[src/rtl/sync_fifo.sv]
// Single-clock FIFO with registered read data, registered status flags,
// an occupancy count and one-cycle overflow/underflow error pulses.
module sync_fifo #(
  parameter int DATA_WIDTH    = 8,
  parameter int DEPTH         = 8,
  parameter int AFULL_THRESH  = DEPTH - 1,
  parameter int AEMPTY_THRESH = 1
) (
  input  logic                     clk,
  input  logic                     rst,
  input  logic                     wr_en,
  input  logic                     rd_en,
  input  logic [DATA_WIDTH-1:0]    data_in,
  output logic [DATA_WIDTH-1:0]    data_out,
  output logic                     full,
  output logic                     empty,
  output logic                     almost_full,
  output logic                     almost_empty,
  output logic [$clog2(DEPTH):0]   count,
  output logic                     overflow,
  output logic                     underflow
);

  localparam int ADDR_W = $clog2(DEPTH);
  localparam int CW     = ADDR_W + 1;
  localparam logic [CW-1:0] DEPTH_C  = CW'(DEPTH);
  localparam logic [CW-1:0] AFULL_C  = CW'(AFULL_THRESH);
  localparam logic [CW-1:0] AEMPTY_C = CW'(AEMPTY_THRESH);

  logic [DATA_WIDTH-1:0] mem [DEPTH];

  logic [ADDR_W-1:0]     wr_ptr_q, wr_ptr_d;
  logic [ADDR_W-1:0]     rd_ptr_q, rd_ptr_d;
  logic [CW-1:0]         count_q, count_d;
  logic [DATA_WIDTH-1:0] data_out_q, data_out_d;
  logic                  full_q, full_d;
  logic                  empty_q, empty_d;
  logic                  almost_full_q, almost_full_d;
  logic                  almost_empty_q, almost_empty_d;
  logic                  overflow_q, overflow_d;
  logic                  underflow_q, underflow_d;
  logic                  wr_acc, rd_acc;

  // A read in the same cycle frees the slot, so a full FIFO still takes the write.
  assign wr_acc = wr_en & (~full_q | rd_en);
  assign rd_acc = rd_en & ~empty_q;

  always_comb begin
    wr_ptr_d       = wr_ptr_q;
    rd_ptr_d       = rd_ptr_q;
    data_out_d     = data_out_q;
    if (wr_acc) wr_ptr_d = wr_ptr_q + ADDR_W'(1);
    if (rd_acc) begin
      rd_ptr_d   = rd_ptr_q + ADDR_W'(1);
      data_out_d = mem[rd_ptr_q];
    end
    count_d        = count_q + CW'(wr_acc) - CW'(rd_acc);
    full_d         = (count_d == DEPTH_C);
    empty_d        = (count_d == '0);
    almost_full_d  = (count_d >= AFULL_C);
    almost_empty_d = (count_d <= AEMPTY_C);
    overflow_d     = wr_en & full_q & ~rd_en;
    underflow_d    = rd_en & empty_q;
  end

  always_ff @(posedge clk or posedge rst) begin
    if (rst) begin
      wr_ptr_q       <= '0;
      rd_ptr_q       <= '0;
      count_q        <= '0;
      data_out_q     <= '0;
      full_q         <= 1'b0;
      empty_q        <= 1'b1;
      almost_full_q  <= 1'b0;
      almost_empty_q <= 1'b1;
      overflow_q     <= 1'b0;
      underflow_q    <= 1'b0;
    end else begin
      wr_ptr_q       <= wr_ptr_d;
      rd_ptr_q       <= rd_ptr_d;
      count_q        <= count_d;
      data_out_q     <= data_out_d;
      full_q         <= full_d;
      empty_q        <= empty_d;
      almost_full_q  <= almost_full_d;
      almost_empty_q <= almost_empty_d;
      overflow_q     <= overflow_d;
      underflow_q    <= underflow_d;
    end
  end

  // Storage is deliberately left out of reset so it maps onto RAM.
  always_ff @(posedge clk) begin
    if (wr_acc) mem[wr_ptr_q] <= data_in;
  end

  assign data_out     = data_out_q;
  assign full         = full_q;
  assign empty        = empty_q;
  assign almost_full  = almost_full_q;
  assign almost_empty = almost_empty_q;
  assign count        = count_q;
  assign overflow     = overflow_q;
  assign underflow    = underflow_q;

endmodule

[config.mk]
export PLATFORM = asap7
export DESIGN_NAME = sync_fifo
export DESIGN_NICKNAME = d
export VERILOG_FILES = /design/src/rtl/sync_fifo.sv
export SDC_FILE = /design/constraint.sdc
export NUM_CORES = 1
export LEC_CHECK = 0
export BUFFER_PORTS_ARGS = -buffer_cell BUFx2_ASAP7_75t_R
export CAP_MARGIN = 20
export CORE_UTILIZATION = 41
export CORNER = WC
export CTS_CLUSTER_SIZE = 10
export DETAILED_ROUTE_END_ITERATION = 8
export PLACE_DENSITY = 0.6
export SYNTH_ARGS = -nofsm -noshare
export SYNTH_HDL_FRONTEND = slang
export SYNTH_SLANG_ARGS = --single-unit
[constraint.sdc]
# times in ps, capacitances in fF
create_clock -name clk -period 640 [get_ports clk]
set_input_delay 64 -clock clk [delete_from_list [all_inputs] [get_ports clk]]
set_output_delay 64 -clock clk [all_outputs]
set_load 5 [all_outputs]
==> results of run 1 <==
## routing by layer
layer  vias up  part of all wire, %
M1        1447                    -
M2        1957                   45
M3         146                   45
M4          28                  6.3
M5           0                  2.9
M6           0                    0
M7           -                    0
## state kept, by name, summed over array words and instances, names as in the netlist
name and cells:
wr_ptr_q 3, rd_ptr_q 3, overflow 1, empty 1
underflow 1, full 1, almost_empty 1, data_out 8
mem 64, almost_full 1, count 4
## metrics by stage
| step | hold WS, ps | area (um2) | utilization [%] | total power, mW | instances |
|---|---|---|---|---|---|
| 2_1_floorplan | 71.5 | 60.9 | - | 0.577 | 449 |
| 3_3_place_gp | 95.6 | 63.2 | 44.2 | 0.606 | 540 |
| 3_5_place_dp | 95.3 | 63.2 | 44.2 | 0.608 | 540 |
| 4_1_cts | 2.15 | 64.6 | 45.2 | 0.675 | 555 |
| 5_1_grt | 1.87 | 64.7 | 45.2 | 0.698 | 556 |
| 6_report | 4.18 | 64.7 | 45.2 | 0.671 | 556 |
## power by group through the flow
stage / Combinational (mW) / Sequential (mW) / Clock (mW)
5_1_grt: 0.333 / 0.291 / 0.0746
2_1_floorplan: 0.296 / 0.280 / 0
6_report: 0.315 / 0.287 / 0.0696
4_1_cts: 0.317 / 0.287 / 0.0710
3_3_place_gp: 0.314 / 0.292 / 0
3_5_place_dp: 0.316 / 0.292 / 0
## cells in the mapped netlist, types with 4 or more instances
master	n	area, um2
BUFx2	10	0.729
OA21x2	41	4.18
AND4x1	9	0.919
AOI211x1	8	1.40
INVx1	23	1.01
XNOR2x2	6	0.962
OR4x1	10	1.02
AND2x2	36	3.15
OAI22x1	9	1.31
BUFx3	13	1.14
NAND2x1	69	6.04
DFFASRHQNx1	24	9.10
NOR2x1	29	2.54
OR2x2	5	0.437
OR3x1	4	0.350
AO21x1	41	3.59
DFFHQNx1	64	18.7
## cells by family after synthesis
family	Yosys count
AO/OA/AOI/OAI	102
flip-flops	88
buffers and inverters	55
XOR/XNOR	8
other	1
adder cells (fa/ha/maj)	1
AND/OR/NAND/NOR	171
## timing repair
action                                 CTS  global route
setup buffers                            0             0
resized for setup                        0             0
endpoints found under the hold margin    0             1
hold buffers                             0             1
## path summary, 6_finish.rpt
| kind | from | to | slack (ps) |
|---|---|---|---|
| worst max-delay path | empty | empty | 125 |
| worst min-delay path | rst | data_out[3] | 4 |
| worst max register to register | empty | empty | 125 |
| worst min register to register | mem[6][5] | mem[6][5] | 95 |
| max in group asynchronous | rst | almost_empty | 471 |
| min in group clk | data_in[7] | mem[4][7] | 16 |
## final cells by class
class	instances	area share, %
Tie cell	24	1.62
Clock inverter	1	0.113
Inverter	26	1.87
Sequential cell	88	42.9
Clock buffer	14	2.16
Multi-Input combinational cell	282	43.7
Timing Repair Buffer	33	3.72
Tap cell	88	3.96
==> results.py, run 1 <==
metrics = {
    "synthesis": {
        "ys.warnings.count": 1,
        "synth-compound-area-share_pct": 18.1,
        "synth.distinct_cells": 37,
        "ys_ff_latch": 88,
        "ys.flop_type": "DFFHQNx1",
        "synth_xor_area_share_pct": 2.17,
        "synth_seq_area_share_pct": 46.3,
        "avgSynthCellArea_um2": 0.141,
        "synthCells": 426,
        "yosys.area_share.simple_pct": 26.6,
        "netlist_area_um2": 59.9,
        "synth_comb_area_leader": "simple AND/OR/NAND/NOR gates",
        "synth_fa_ha_area_share_pct": 0.341,
        "async_reset_ff_share_pct": 27.3,
    },
    "drt": {
        "routedWlPerCell_um": 1.88,
        "vias": 3578,
        "drc_errors": 0,
        "drt_iter0_markers": 40,
        "firstDrtPassIters": 3,
        "wl_m2_um": 475,
        "vias_per_cell": 6.44,
        "wl_um": 1050,
        "wl_m4_um": 66,
        "drtAntennaViolNets": 0,
        "m3_length_um": 473,
    },
    "floorplanning": {
        "dieArea_um2": 199,
        "die_w_um": 14.1,
        "rows": 44,
        "num_io_pins": 30,
        "core_um2": 143,
        "start_util_pct": 41.9,
        "dieHeight_um": 14.1,
    },
    "critical_path": {
        "critPathCaptureType": "flip-flop",
        "worstSetupPathType": "reg -> reg",
        "required_ps": 709,
        "worst_setup_path_start_kind": "flip-flop",
        "worstPathMaxFanout": 5,
        "cp.arrival_ps": 584,
        "cp_num_cells": 10,
        "crit_family": "simple AND/OR/NAND/NOR gates",
        "path_cells": "NAND2x2, NOR2x2, OR2x2, NAND2x1, FAx1, XOR2x2, XNOR2x2, NOR2x1, INVx1, NOR3x1",
        "r2r_cells": 10,
        "critPathBufInv": 1,
        "cpMaxStageDelayCell": "DFFASRHQNx1",
        "cp_slowest_stage_delay_ps": 113,
    },
    "timing": {
        "fin_crit_sh_pct": 80.5,
        "worst_pin_slew_ps": 251,
        "rsz0062_at_grt": "false",
        "finalHoldViolCount": 0,
        "setup_ws_ps": 125,
        "slew_headroom_pct": 21.5,
        "slew_viol_final": 0,
        "tns_ps": 0,
        "fmax_mhz": 1940,
        "setup_violations": 0,
        "finalClockSkew_ps": 6.27,
        "period_minus_slack_ps": 515,
    },
    "global_route": {
        "grt_pass1_wl_um": 1680,
        "grt_start_max_net_pins": 35,
        "grt_use_m4_pct": 1.50,
        "grt_pass1_vias": 3402,
        "grt_use_m3_pct": 12.9,
        "grt_use_m2_pct": 16.6,
        "grt.busiest_layer": "M2",
        "grt-ovfl-total": 0,
        "grt_util_all_layers_pct": 6.84,
    },
    "outcome": {
        "status": "completed",
    },
    "run": {
        "cap_violations": 0,
    },
    "placed_design": {
        "gp_congestion": 0.513,
        "port_buffers": 29,
        "hpwl_um": 676,
        "dp_worst_setup_slack_ps": 122,
    },
    "pwr": {
        "leakagePower_nw": 632,
        "clkPwrFrac_pct": 10.4,
        "power_switching_uw": 244,
        "p_int_uw": 427,
        "power_density_nw_per_um2": 10400,
        "ir_drop_v": 0.00243,
        "seqPwrFrac_pct": 42.7,
        "p_comb_share_pct": 46.9,
        "swShare_pct": 36.3,
    },
    "final_layout": {
        "drive_above_1_share_pct": 31.4,
        "fillCellCount": 754,
        "antenna_cells": 0,
        "multiInputGateArea_um2": 28.3,
        "final_nets": 477,
        "seq_area_um2": 27.8,
        "final_cell_mix": "NAND2x1, DFFHQNx1, AO21x1, OA21x2, AND2x2",
        "area_growth_pct": 8.00,
        "layout_commonest_cell": "NAND2x1",
    },
    "clocking": {
        "h-tree-depth": 3,
        "clock_latency_ps": 93,
        "cts_root_buf": "BUFx4",
        "cts_buffers": 9,
        "clock_sink_count": 88,
        "cts_max_path_buffers": 2,
        "clkTransAtPathRegs_ps": 38,
        "cts_tree": "built",
    },
    "hold_path": {
        "min_path_type": "in -> async",
    },
}
(Power assumes the default switching activity.)
==> run 2, diff against run 1 <==
--- a/config.mk
+++ b/config.mk
@@ -5,6 +5,7 @@
 export SDC_FILE = /design/constraint.sdc
 export NUM_CORES = 1
 export LEC_CHECK = 0
+export ABC_AREA = 1
 export BUFFER_PORTS_ARGS = -buffer_cell BUFx2_ASAP7_75t_R
 export CAP_MARGIN = 20
 export CORE_UTILIZATION = 41
==> constraint.sdc (replaced) <==
# times in ps, capacitances in fF
create_clock -name clk -period 523 [get_ports clk]
set_input_delay 52.3 -clock clk [delete_from_list [all_inputs] [get_ports clk]]
set_output_delay 52.3 -clock clk [all_outputs]
set_load 5 [all_outputs]
==> run 2 against run 1 <==
Effect of this change: cell area up 3.2%; count of clock-buffer cells in the layout up 1; global-route usage up 0.29 points; utilization up 1.3 points; sequential share of layout area down 1.3 points; register-to-register slack worse by 67 ps; routed wire length up 4.9%; combinational power up 36%; fmax up 11%; area after synthesis up 1.4%.
==> results.py, run 2 <==
metrics = {
    "synthesis": {
        "ys.flop_type": "DFFHQNx1",
        "async_reset_ff_share_pct": 27.3,
        "synth.distinct_cells": 28,
        "synth_area_leader_cell": "DFFHQNx1",
        "synth_seq_area_share_pct": 45.7,
        "synth.top_cells.by_count": "AO21x1, NOR2x1, DFFHQNx1",
        "synthCells": 447,
        "synth-compound-area-share_pct": 26.3,
        "ys.warnings.count": 1,
        "netlist_area_um2": 60.8,
        "synth_xor_area_share_pct": 2.11,
        "synth.area.top_cells": "DFFHQNx1, DFFASRHQNx1, AO21x1, NOR2x1, OAI21x1",
        "yosys.area_share.simple_pct": 16.4,
        "synth_comb_area_leader": "compound AO/OA/AOI/OAI gates",
        "synth_fa_ha_area_share_pct": 0.336,
        "avgSynthCellArea_um2": 0.136,
        "synth.most_common_cell": "AO21x1",
        "ys_ff_latch": 88,
        "synth_top_area_share_pct": 30.7,
    },
    "critical_path": {
        "cpMaxStageDelayCell": "DFFASRHQNx1",
        "critPathBufInv": 2,
        "cp.arrival_ps": 525,
        "required_ps": 583,
        "cp_slowest_stage_delay_ps": 100,
        "crit_family": "buffers and inverters",
        "startpoint": "rd_ptr_q[0]",
        "critPathCaptureType": "flip-flop",
        "worstSetupPathType": "reg -> reg",
        "crit_path_frequent_cell": "INVx1",
        "reg2reg_from": "rd_ptr_q[0]",
        "worstPathMaxFanout": 12,
        "worst_setup_path_start_kind": "flip-flop",
        "path_cells": "INVx1, NAND2x1, INVx1, AOI211x1, OAI22x1",
    },
    "pwr": {
        "swShare_pct": 38.7,
        "p_int_uw": 541,
        "power_density_nw_per_um2": 13200,
        "power_switching_uw": 343,
        "leakagePower_nw": 639,
        "ir_drop_v": 0.00254,
        "seqPwrFrac_pct": 40.4,
        "p_comb_share_pct": 48.4,
        "clkPwrFrac_pct": 11.1,
    },
    "outcome": {
        "status": "completed",
    },
    "timing": {
        "setup_violations": 0,
        "finalHoldViolCount": 0,
        "slew_headroom_pct": 23.2,
        "tns_ps": 0,
        "fmax_mhz": 2150,
        "slew_viol_final": 0,
        "finalClockSkew_ps": 5.97,
        "rsz0062_at_grt": "false",
        "fin_crit_sh_pct": 88.8,
        "worst_pin_slew_ps": 246,
        "period_minus_slack_ps": 465,
    },
    "drt": {
        "drtAntennaViolNets": 0,
        "vias": 3862,
        "wl_um": 1100,
        "firstDrtPassIters": 4,
        "drc_errors": 0,
        "vias_per_cell": 6.46,
        "drt_iter0_markers": 77,
        "routedWlPerCell_um": 1.83,
    },
    "clocking": {
        "cts_root_buf": "BUFx4",
        "h-tree-depth": 3,
        "cts_max_path_buffers": 2,
        "cts_setup_buffers": 0,
        "cts_tree": "built",
        "clock_sink_count": 88,
        "clock_latency_ps": 94,
        "cts_buffers": 9,
        "clkTransAtPathRegs_ps": 38,
    },
    "final_layout": {
        "finish.utilization_pct": 46.5,
        "area_growth_pct": 9.96,
        "largest-register": "mem",
        "layout_commonest_cell": "AO21x1",
        "largest_reg_flops": 64,
        "drive_above_1_share_pct": 19.0,
        "final_nets": 518,
        "antenna_cells": 0,
        "final_cell_mix": "AO21x1, NOR2x1, DFFHQNx1",
    },
    "global_route": {
        "grt-ovfl-total": 0,
        "grt_util_all_layers_pct": 7.12,
        "grt_pass1_wl_um": 1740,
        "grt_pass1_vias": 3463,
        "grt_start_max_net_pins": 25,
    },
    "floorplanning": {
        "num_io_pins": 30,
        "die_w_um": 14.2,
        "start_util_pct": 42.3,
        "core_um2": 144,
        "rows": 44,
        "dieHeight_um": 14.2,
        "dieArea_um2": 201,
    },
    "placed_design": {
        "port_buffers": 29,
        "hpwl_um": 762,
        "gp_congestion": 0.559,
    },
    "hold_path": {
        "holdCritStartpoint": "data_in[2]",
        "min_path_type": "in -> reg",
    },
    "run": {
        "cap_violations": 0,
    },
}
-- run 2: cell type report --
class                      instances  area [um2]
clock inverter                     1      0.0729
tie                               24        1.05
tap                               88        2.57
fill                             723        76.9
sequential                        88        27.8
timing repair buffer              50        3.75
inverter                          54        2.39
clock buffer                      15        1.76
multi-input combinational        278        27.5
-- run 2: per-layer routing --
layer / vias up / wire [um] / global-route usage, %
M7: - / 0 / 0
M6: 0 / 0 / 0
M5: 0 / 37 / 2.71
M4: 42 / 69 / 1.73
M3: 156 / 504 / 13.3
M2: 2127 / 485 / 17.2
M1: 1537 / - / -
-- run 2: worst register-to-register path, stage delays in order, from the launching register on --
cell and delay, ps:
DFFASRHQNx1 100, INVx1 65, NAND2x1 84, INVx1 92, AOI211x1 59, OAI22x1 31
-- run 2: cell families (layout without fill, tap and decap cells) --
| kind of cell | count (synthesis) | in the layout |
|---|---|---|
| compound gates | 158 | 158 |
| xor+xnor | 8 | 8 |
| fa+ha+maj | 1 | 1 |
| buf+inv | 80 | 120 |
| flops | 88 | 88 |
| other cells | 1 | 24 |
| simple gates | 111 | 111 |
-- run 2: power by group through the flow --
stage	Clock (mW)	Combinational, mW	Sequential [mW]
2_1_floorplan	0	0.388	0.357
3_5_place_dp	0	0.428	0.364
5_1_grt	0.105	0.453	0.363
3_3_place_gp	0	0.426	0.364
6_report	0.0983	0.429	0.358
4_1_cts	0.0996	0.431	0.358
-- run 2: path summary, 6_finish.rpt --
| check | to | slack, ps | depth (start not counted) |
|---|---|---|---|
| setup / recovery | data_out[0] | 58 | 5 |
| setup reg to reg | data_out[0] | 58 | 5 |
| min in group asynchronous | data_out[2] | 21 | 3 |
| hold reg to reg | data_out[6] | 82 | 1 |
| max in group asynchronous | almost_empty | 409 | 3 |
| hold / removal | mem[3][2] | 7 | 2 |
-- run 2: stage by stage --
stage / hold WS [ps] / instances / instance area (um2) / setup slack, ps / power, mW
after global routing: 0.448 / 598 / 66.8 / 34.9 / 0.920
after detailed placement: 83.3 / 574 / 64.4 / 61.4 / 0.793
after global placement: 84.6 / 574 / 64.4 / 69.5 / 0.790
after CTS: 0.0916 / 593 / 66.5 / 56.2 / 0.888
final: 6.89 / 598 / 66.8 / 58.5 / 0.885
after floorplan: 58.1 / 470 / 61.8 / 82.5 / 0.745
-- run 2: timing repair --
action                                  4_1_cts  5_1_grt
resized for setup                             0        0
endpoints found under the setup margin        0        0
hold endpoints to repair                     19       21
hold buffers                                  3        5
